--- config.mk ---
export PLATFORM = asap7
export DESIGN_NAME = binary_to_bcd
export DESIGN_NICKNAME = d
export VERILOG_FILES = /design/src/rtl/binary_to_bcd.sv
export SDC_FILE = /design/constraint.sdc
export NUM_CORES = 1
export LEC_CHECK = 0
export ABC_AREA = 1
export BUFFER_PORTS_ARGS = -buffer_cell BUFx4_ASAP7_75t_R
export CORE_AREA = 1 1 5.1 5.3
export CORNER = WC
export CTS_CLUSTER_SIZE = 24
export DETAILED_ROUTE_END_ITERATION = 6
export DIE_AREA = 0 0 6.1 6.3
export MAX_ROUTING_LAYER = M5
export PLACE_DENSITY_LB_ADDON = 0.05
export SYNTH_ARGS = -nofsm -noshare
export SYNTH_HDL_FRONTEND = slang
export SYNTH_SLANG_ARGS = --single-unit
--- constraint.sdc ---
# times in ps, capacitances in fF
create_clock -name clk -period 190 [get_ports clk]
set_input_delay 19 -clock clk [delete_from_list [all_inputs] [get_ports clk]]
set_output_delay 19 -clock clk [all_outputs]
set_load 1 [all_outputs]
--- src/rtl/binary_to_bcd.sv ---
// 5-bit unsigned binary to two-digit packed BCD converter.
// Combinational shift-and-add-3 conversion feeding a single output register.
module binary_to_bcd (
  input  logic       clk,
  input  logic       rst,
  input  logic [4:0] binary_input,
  output logic [7:0] bcd_output
);

  localparam int unsigned BIN_W = 5;
  localparam int unsigned BCD_W = 8;
  localparam int unsigned SR_W  = BIN_W + BCD_W;

  logic [SR_W-1:0]  shift_reg;
  logic [BCD_W-1:0] bcd_next_c;

  // Double dabble: bump any digit >= 5 by 3 before each left shift.
  always_comb begin
    shift_reg = {BCD_W'(0), binary_input};
    for (int i = 0; i < int'(BIN_W); i++) begin
      if (shift_reg[BIN_W+3:BIN_W] >= 4'd5) begin
        shift_reg[BIN_W+3:BIN_W] = shift_reg[BIN_W+3:BIN_W] + 4'd3;
      end
      if (shift_reg[BIN_W+7:BIN_W+4] >= 4'd5) begin
        shift_reg[BIN_W+7:BIN_W+4] = shift_reg[BIN_W+7:BIN_W+4] + 4'd3;
      end
      shift_reg = shift_reg << 1;
    end
    bcd_next_c = shift_reg[SR_W-1:BIN_W];
  end

  // Output register; reset clears any pending conversion.
  always_ff @(posedge clk) begin
    if (rst) begin
      bcd_output <= BCD_W'(0);
    end else begin
      bcd_output <= bcd_next_c;
    end
  end

endmodule

Word-level counts from Yosys, hierarchy flattened
Index checks and enable logic that the tools add are counted.
{ "word_totals": {"regBits": 8, "elab_cells": 22, "output_inout_bits": 8} }
{ "op_classes": {"muxes": 7, "addsub": 7, "order_cmp": 7} }
{ "op_table": {"columns": ["cell", "n"], "rows": [
  ["greater-or-equal comparator 4 x 3 -> 1 bit, second input constant", 5],
  ["2-to-1 mux 4 bit", 4],
  ["adder 4 x 2 -> 4 bit, second input constant", 3],
  ["2-to-1 mux 3 bit", 3],
  ["adder 1 x 2 -> 3 bit, second input constant", 2],
  ["adder 3 x 2 -> 3 bit, second input constant", 2],
  ["greater-or-equal comparator 1 x 3 -> 1 bit, second input constant", 2]
]} }

Depth between registers and ports, before layout
Gate-level depths: netlist (run 1).
{ "depth": {"word_depth": 8, "ltp_mapped": 6} }

Least setup slack after synthesis (run 1)
No wires, ideal clock.
{ "synth_timing": {"path_type": "input to register", "startpoint": "in binary_input[4]", "endpoint": "reg bcd_output[1]", "setup_slack_ps": 12.7, "cell_stages": 6, "arrival_time_ps": 147.3, "setup_ps": 30.0, "path_cell_list": "INVx4 -> NOR2x2 -> AND2x4 -> AOI21x1 -> NAND2x1 -> AOI21x1"} }
{ "synth_between": {"elab_chain_len": 8, "elab_cells_between_ends": 11} }
{ "synth_lines": {"columns": ["element", "line_no", "source"], "rows": [
  ["start, declared", "6", "input logic [4:0] binary_input,"],
  ["greater-or-equal comparator 1 x 3 -> 1 bit / adder 1 x 2 -> 3 bit (equally long branches)", "21, 22", null],
  ["2-to-1 mux 4 bit *", "21", "if (shift_reg[BIN_W+3:BIN_W] >= 4'd5) begin"],
  ["adder 4 x 2 -> 4 bit / greater-or-equal comparator 4 x 3 -> 1 bit (equally long branches)", "22, 21", null],
  ["2-to-1 mux 4 bit *", "21", null],
  ["adder 4 x 2 -> 4 bit / greater-or-equal comparator 4 x 3 -> 1 bit (equally long branches)", "22, 21", null],
  ["2-to-1 mux 4 bit *", "21", null],
  ["greater-or-equal comparator 4 x 3 -> 1 bit *", "21", null],
  ["2-to-1 mux 4 bit *", "21", null],
  ["end signal, assigned", "37", "bcd_output <= bcd_next_c;"],
  ["end, declared", "7", "output logic [7:0] bcd_output"]
]} }
Every way passes the cells marked *; elsewhere a longest branch is shown, timed or not.
A chain may end at the register's enable or synchronous reset.

Worst setup path in the final report (run 1)
{ "layout_timing": {"startpoint": "reg bcd_output[4]", "endpoint": "out bcd_output[4]"} }
No word-level cell between the ends.

==> flow_summary.yaml, run 1 <==
synth:
  yosys_register_bits: 6
  netlist_area_um2: 4.90
  synth_top_area_share_pct: 35.7
  ys_top_cells_by_area: "DFFHQNx1 36%, AOI21x1 9.5%, INVx1 7.1%"
  synth_cell_type_count: 18
  synthArstFlopShare_pct: 0
  synth.most_common_cell: "INVx1"
  yosys-top-cells-count: "8 x INVx1, 6 x DFFHQNx1, 4 x AOI21x1, 4 x NAND2x1"
  synth-seq-area-share_pct: 35.7
  synth.avg_cell_area_um2: 0.117
  yosysTopAreaCell: "DFFHQNx1"
  synth_top_flop_cell: "DFFHQNx1"
  netlist_instances: 42
  synth_warnings: 1
routing:
  firstDrtPassIters: 2
  antenna_left: 0
  vias: 367
  post_drt_wl_per_cell_um: 0.884
  first_iter_violations: 3
  routed_via_density: 3.86
  finalWirelength_um: 84
  drc: 0
global_routing:
  grt_pass1_vias: 406
  overflow: 0
  grt_usage_pct: 3.95
  grt_pass1_wl_um: 144
  grt_max_degree: 6
sta:
  rsz0062_at_grt: "yes"
  post-route-period-util_pct: 99.8
  slew_viol_final: 0
  maxSlewHeadroom_pct: 85.4
  worstMarginPinSlew_ps: 46.7
  setup_violations: 0
  max_clock_freq_mhz: 5270
  hold_viol_final: 0
  finalWorstPathRequiredPeriod_ps: 190
  whs_ps: 11.9
placed_design:
  placed_cell_area_um2: 7.49
  portBuffers: 12
  hpwl_um: 81.8
  gp_congestion: 0.471
job:
  maxCapViolations: 0
layout:
  antenna_cells: 0
  final.fill_count: 90
  seqCellArea_um2: 1.75
  fin_nets: 74
  stdcell_area_um2: 7.87
  largest_register_ffs: 6
  top_regs: "bcd_output (6)"
  syn2layout_area_growth_pct: 60.7
  largest_register: "bcd_output"
  drive_gt1_share_pct: 50.8
  multi_input_area_um2: 2.35
cts:
  cts_made_buffers: 3
  cts_root_buffer: "BUFx2"
  cts_tree: "done"
  path_clk_slew_ps: 18
  cts.sinks: 6
  clk_path_buf_depth: 2
  htree_levels: 1
critical_path:
  cpPeakStageDelay_ps: 73
  slowest_stage: "DFFHQNx1"
  crit_buf_inv: 2
  start_kind: "register"
  path_depth: 2
  crit_arrival_ps: 171
  cpLargestDelayFamily: "flip-flops"
  crit_path_cell_trace: "INVx1 > BUFx4f"
  worst-setup-path-type: "reg2out"
  setup.worst_path.start: "bcd_output[4]"
  cp-end-kind: "output pin"
  worst_ep_required_time_ps: 171
  crit_end: "bcd_output[4]"
  crit_fanout: 1
floorplanning:
  die_w_um: 6.10
  die_h_um: 6.30
  core_um2: 16.4
  start_util_pct: 29.9
  die-area_um2: 38.4
  io_pins: 15
  fp-row-count: 15
worst_hold_path:
  hold_path_class: "in2reg"
  holdCritStartpoint: "binary_input[0]"
pwr:
  power_density_nw_per_um2: 9550
  p_leak_nw: 91.8
  vdd_ir_drop_max_mv: 2.37
status:
  outcome: "complete, no violations"
## kinds of logic after synthesis
group                  after synthesis  share of synthesized area, %
AOI/OAI and AO/OA                    9                          22.0
DFF                                  6                          35.7
and+or+nand+nor                     13                          25.9
other                                1                         0.893
buffers and inverters               13                          15.5
## stage by stage
step	util, %	total power, mW	setup slack, ps	TNS, ps	cells
after floorplan	-	0.0434	12.7	0	43
final	48.0	0.0752	0.336	0	95
after detailed placement	45.7	0.0537	-39.6	-146	91
after global routing	48.0	0.0777	-8.32	-37.2	95
after global placement	45.7	0.0534	-35.1	-131	91
after CTS	48.0	0.0759	-2.00	-6.62	95
## area by class of cell
cell class | count | share of cell area, %
Inverter | 10 | 6.85
Tap cell | 30 | 11.1
Clock buffer | 3 | 2.78
Tie cell | 2 | 1.11
Multi-Input combinational cell | 22 | 29.8
Timing Repair Buffer | 22 | 26.1
Sequential cell | 6 | 22.2
## timing repair
item                                    CTS  global route
hold endpoints to repair                  3             0
cloned                                    0             0
setup buffers                             0             0
resized for setup                         6             0
hold buffers                              1             0
endpoints found under the setup margin    6             6
## where the power goes
group	total [mW]	internal (mW)	leakage, nW	switching [mW]
Clock	0.0217	0.0124	2.83	0.00931
Sequential	0.0321	0.0316	16.9	0.000482
Combinational	0.0213	0.0115	72.1	0.00974
Total	0.0752	0.0556	91.8	0.0195
## routing by layer
metal / part of all wire (%) / track usage [%] / wire length, µm
M7: 0 / - / 0
M6: 0 / - / 0
M5: 11 / 2.83 / 9
M4: 7.1 / 1.38 / 6
M3: 51 / 6.67 / 43
M2: 30 / 3.89 / 25
## cell usage in the layout (no fill, tap or decap)
cell	count
AND2x2	2
INVx5	1
OAI21x1	2
OA211x2	1
INVx1	8
NAND2x1	4
AND2x4	1
BUFx2	12
AOI21x1	4
BUFx4	6
DFFHQNx1	6
AO21x1	1
NOR2x2	1
BUFx3	1
AND3x2	1
TIELOx1	2
INVx4	1
OR3x1	1
NOR2x1	3
BUFx4f	6
AOI211x1	1
## worst min path at each step
stage / depth (start not counted) / to
5_1_grt: 2 / bcd_output[0]
4_1_cts: 2 / bcd_output[0]
2_1_floorplan: 1 / bcd_output[1]
3_3_place_gp: 2 / bcd_output[3]
3_5_place_dp: 2 / bcd_output[1]
6_report: 2 / bcd_output[0]
(Power assumes the default switching activity.)
==> inputs of run 2 (changes only) <==
--- a/config.mk
+++ b/config.mk
@@ -14,6 +14,7 @@
 export DIE_AREA = 0 0 6.1 6.3
 export MAX_ROUTING_LAYER = M5
 export PLACE_DENSITY_LB_ADDON = 0.05
+export REMOVE_ABC_BUFFERS = 1
 export SYNTH_ARGS = -nofsm -noshare
 export SYNTH_HDL_FRONTEND = slang
 export SYNTH_SLANG_ARGS = --single-unit
==> run 2 against run 1 <==
Effect of this change: sequential power about the same; clock-buffer cell count unchanged; the flow now finishes with violations (setup timing); via count increased by 0.82%; critical endpoint is now bcd_output[5]; combinational power about the same; setup slack got worse by 1.3 ps; worst hold slack got worse by 1.3 ps; flip-flop and latch count unchanged; total power increased by 0.40%; first-iteration DRC count decreased by 100%; largest power group unchanged; die area unchanged; cell count unchanged; global-route usage increased by 0.78 points.
==> flow_summary.yaml, run 2 (synthesis results as in run 1) <==
critical_path:
  crit_arrival_ps: 172
  crit_fanout: 1
  worst-setup-path-type: "reg2out"
  worst_ep_required_time_ps: 171
  setup.worst_path.start: "bcd_output[5]"
  start_kind: "register"
  cp-end-kind: "output pin"
  crit_end: "bcd_output[5]"
layout:
  syn2layout_area_growth_pct: 60.4
  top_regs: "bcd_output (6)"
  final_cell_mix: "13 x BUFx2, 8 x INVx1, 6 x DFFHQNx1, 6 x BUFx4, 6 x BUFx4f"
  layout.cells.non_filler: 95
  multi_input_area_um2: 2.35
  largest_register: "bcd_output"
  final.fill_count: 90
  seqCellArea_um2: 1.75
  fin_nets: 74
  stdcell_area_um2: 7.86
  antenna_cells: 0
  fin_util_pct: 47.9
  largest_register_ffs: 6
  drive_gt1_share_pct: 50.8
  final_common_cell: "BUFx2"
routing:
  firstDrtPassIters: 1
  post_drt_wl_per_cell_um: 0.863
  route.m3.wl_um: 42
  finalWirelength_um: 82
  antenna_left: 0
  drc: 0
  routed_via_density: 3.89
  vias: 370
  wl_m2_um: 22
  dr_wl_m4_um: 6
  first_iter_violations: 0
sta:
  hold_viol_final: 0
  slew_viol_final: 0
  maxSlewHeadroom_pct: 85.0
  rsz0062_at_grt: "yes"
  max_clock_freq_mhz: 5240
  setup_violations: 2
  post-route-period-util_pct: 101
  setup_ws_ps: -1.00
  whs_ps: 10.6
  finalWorstPathRequiredPeriod_ps: 191
  worstMarginPinSlew_ps: 48.2
cts:
  htree_levels: 1
  cts_setup_buffers: 0
  clk_path_buf_depth: 2
  cts_root_buffer: "BUFx2"
  cts.sinks: 6
  path_clk_slew_ps: 18
  cts_tree: "done"
  cts_made_buffers: 3
status:
  outcome: "finished with violations"
  violations: "setup timing"
placed_design:
  dpl.cell_count: 91
  placed_cell_area_um2: 7.48
  gp_congestion: 0.471
  portBuffers: 12
  hpwl_um: 78.9
floorplanning:
  core_um2: 16.4
  die_w_um: 6.10
  fp-row-count: 15
  start_util_pct: 29.9
  die-area_um2: 38.4
  io_pins: 15
  die_h_um: 6.30
pwr:
  vdd_ir_drop_max_mv: 1.68
  power_density_nw_per_um2: 9610
  p_leak_nw: 91.4
global_routing:
  grt_max_degree: 6
  grt_pass1_wl_um: 166
  grt_usage_pct: 4.73
  grt_pass1_vias: 421
  overflow: 0
job:
  maxCapViolations: 0
worst_hold_path:
  hold_path_class: "in2reg"
-- run 2: cell types whose count changed in the layout (fill, tap and decap cells not counted) --
cell   previous run  this run
BUFx2            12        13
BUFx3             1         0
-- run 2: worst min path at each step --
stage,from,endpoint,slack (ps),cells past startpoint
finish,binary_input[0],bcd_output[0],11,2
global route,binary_input[0],bcd_output[0],8,2
CTS,binary_input[0],bcd_output[0],10,2
detailed placement,rst,bcd_output[3],50,2
global placement,rst,bcd_output[3],50,2
floorplan,rst,bcd_output[1],10,1
-- run 2: stage by stage --
step           worst slack [ps]  power [mW]  setup TNS, ps
2_1_floorplan              12.7      0.0426              0
3_3_place_gp              -36.2      0.0533           -129
3_5_place_dp              -37.7      0.0536           -139
4_1_cts                   -4.32      0.0761          -10.9
5_1_grt                   -11.3      0.0787          -52.6
6_report                  -1.00      0.0755          -1.34
-- run 2: what timing repair did --
item | CTS | global route
gates resized for setup | 6 | 0
setup endpoints to repair | 6 | 6
hold endpoints to repair | 3 | 0
hold buffers | 1 | 0
-- run 2: critical path: stages (launching register included) --
cell	delay [ps]
DFFHQNx1	73
INVx1	20
BUFx4f	27
-- run 2: area by class of cell --
class | instances | area share, %
timing repair buffer | 22 | 26.0
multi-input combinational | 22 | 29.9
inverter | 10 | 6.86
tie | 2 | 1.11
clock buffer | 3 | 2.78
sequential | 6 | 22.3
tap | 30 | 11.1
-- run 2: metal layers --
| layer | track usage [%] | part of all wire (%) | vias to the layer above |
|---|---|---|---|
| M1 | - | - | 169 |
| M2 | 5.23 | 27 | 169 |
| M3 | 7.08 | 51 | 20 |
| M4 | 1.26 | 7.3 | 12 |
| M5 | 4.35 | 12 | 0 |
| M6 | - | 0 | 0 |
| M7 | - | 0 | - |
-- run 2: report_power, final --
group | switching, mW | internal (mW) | total (mW)
logic | 0.00973 | 0.0114 | 0.0212
clock network | 0.00974 | 0.0124 | 0.0222
registers | 0.000464 | 0.0316 | 0.0321
total | 0.0199 | 0.0555 | 0.0755
==> inputs of run 3 (changes only) <==
--- a/config.mk
+++ b/config.mk
@@ -13,7 +13,7 @@
 export DETAILED_ROUTE_END_ITERATION = 6
 export DIE_AREA = 0 0 6.1 6.3
 export MAX_ROUTING_LAYER = M5
-export PLACE_DENSITY_LB_ADDON = 0.05
+export PLACE_DENSITY = 0.53
 export REMOVE_ABC_BUFFERS = 1
 export SYNTH_ARGS = -nofsm -noshare
 export SYNTH_HDL_FRONTEND = slang
==> run 3 against run 2 <==
Effect of this change: sequential power about the same; clock-buffer cell count stayed put; critical endpoint is now bcd_output[0]; clock power fell by 2%; fmax grew 0.60%; the run now ends clean; worst hold slack improved by 1.4 ps.
==> flow_summary.yaml, run 3 (synthesis results as in run 1) <==
layout:
  fin_nets: 73
  largest_register_ffs: 6
  fin_util_pct: 47.5
  multi_input_area_um2: 2.35
  stdcell_area_um2: 7.79
  final.fill_count: 102
  final_common_cell: "BUFx2"
  layout.cells.non_filler: 94
  drive_gt1_share_pct: 50.0
  top_regs: "bcd_output (6)"
  syn2layout_area_growth_pct: 58.9
  seqCellArea_um2: 1.75
  final_cell_mix: "12 x BUFx2, 8 x INVx1, 6 x DFFHQNx1, 6 x BUFx4, 6 x BUFx4f"
  largest_register: "bcd_output"
  antenna_cells: 0
pwr:
  internal-power_mw: 0.0553
  vdd_ir_drop_max_mv: 2.23
  power_density_nw_per_um2: 9570
  switching_share_pct: 25.7
  p_leak_nw: 90.4
  pwr-share-comb_pct: 27.8
  switching_power_mw: 0.0192
  clkPwrFrac_pct: 29.1
  report.power.total_mw: 0.0745
  seqPwrFrac_pct: 43.1
global_routing:
  grt_pass1_wl_um: 132
  grtUsagem3_pct: 4.88
  grt_pass1_vias: 356
  use_m4_pct: 1.95
  overflow: 0
  m2_usage_pct: 5.03
  grt_max_degree: 6
  grt_busiest_layer: "M2"
  grt_usage_pct: 3.60
worst_hold_path:
  hold_path_class: "in2reg"
  holdCritStartpoint: "binary_input[0]"
critical_path:
  start_kind: "register"
  worst_ep_required_time_ps: 171
  slowest_stage: "DFFHQNx1"
  crit_fanout: 1
  crit_path_cell_trace: "INVx1 > BUFx4f"
  cpPeakStageDelay_ps: 73
  cp-end-kind: "output pin"
  setup.worst_path.start: "bcd_output[0]"
  crit_arrival_ps: 171
  worst-setup-path-type: "reg2out"
cts:
  cts_setup_buffers: 0
  cts_tree: "done"
  path_clk_slew_ps: 18
  clk_path_buf_depth: 2
  htree_levels: 1
  cts_root_buffer: "BUFx2"
  cts.sinks: 6
  cts_made_buffers: 3
floorplanning:
  die_w_um: 6.10
  start_util_pct: 29.9
  core_um2: 16.4
  io_pins: 15
  fp-row-count: 15
  die_h_um: 6.30
  die-area_um2: 38.4
status:
  outcome: "complete, no violations"
routing:
  antenna_left: 0
  firstDrtPassIters: 2
  vias: 346
  drc: 0
  finalWirelength_um: 68
  routed_via_density: 3.68
  first_iter_violations: 13
  post_drt_wl_per_cell_um: 0.723
sta:
  finalWorstPathRequiredPeriod_ps: 190
  setup_violations: 0
  max_clock_freq_mhz: 5270
  post-route-period-util_pct: 99.9
  hold_viol_final: 0
  worstMarginPinSlew_ps: 47.2
  slew_viol_final: 0
  rsz0062_at_grt: "yes"
  maxSlewHeadroom_pct: 85.2
placed_design:
  dpl.cell_count: 90
  portBuffers: 12
  gp_congestion: 0.476
  hpwl_um: 65.7
  placed_cell_area_um2: 7.41
job:
  maxCapViolations: 0
==> run 3: changes by cell type in the layout (fill, tap and decap cells not counted), sizes merged <==
cell,delta
BUF,-1
==> run 3: final cells by class <==
cell class              count  area share (%)
multi-input cells          22            30.1
well taps                  30            11.2
flip-flops and latches      6            22.5
tie cells                   2            1.12
clock buffers               3            2.81
inverters                  10            6.93
repair buffers             21            25.3
==> run 3: worst max-delay path: cells and delay by family (launching register included) <==
family                 cells  cell delay [ps]
buffers and inverters      2               46
DFF                        1               73
==> run 3: through the flow <==
stage | TNS, ps | hold WS (ps) | setup WS, ps
after floorplan | 0 | 10.3 | 12.7
after global placement | -136 | 50.1 | -36.6
after detailed placement | -134 | 50.1 | -36.4
after CTS | -3.09 | 11.5 | -1.91
after global routing | -41.4 | 7.58 | -9.33
final | 0 | 12.0 | 0.129
==> run 3: what timing repair did <==
action / CTS / global route
hold buffers: 1 / 0
gates resized for setup: 6 / 0
endpoints found under the setup margin: 6 / 6
hold endpoints to repair: 3 / 0
==> run 3: final timing paths <==
check	endpoint	slack, ps	cells after the start
setup / recovery	bcd_output[0]	0.1	2
hold / removal	bcd_output[0]	12	2
==> run 3: routing by layer <==
| layer | wire [µm] | part of all wire [%] |
|---|---|---|
| M6 | 0 | 0 |
| M3 | 31 | 46 |
| M5 | 5 | 7.4 |
| M4 | 11 | 16 |
| M2 | 20 | 29 |
| M7 | 0 | 0 |
==> run 3: power by group through the flow <==
stage                     Combinational [mW]  Clock (mW)  Sequential, mW
after detailed placement              0.0203           0          0.0328
final                                 0.0207      0.0217          0.0321
after global placement                0.0203           0          0.0328
after CTS                             0.0210      0.0221          0.0321
after floorplan                      0.00981           0          0.0328
after global routing                  0.0219      0.0242          0.0321
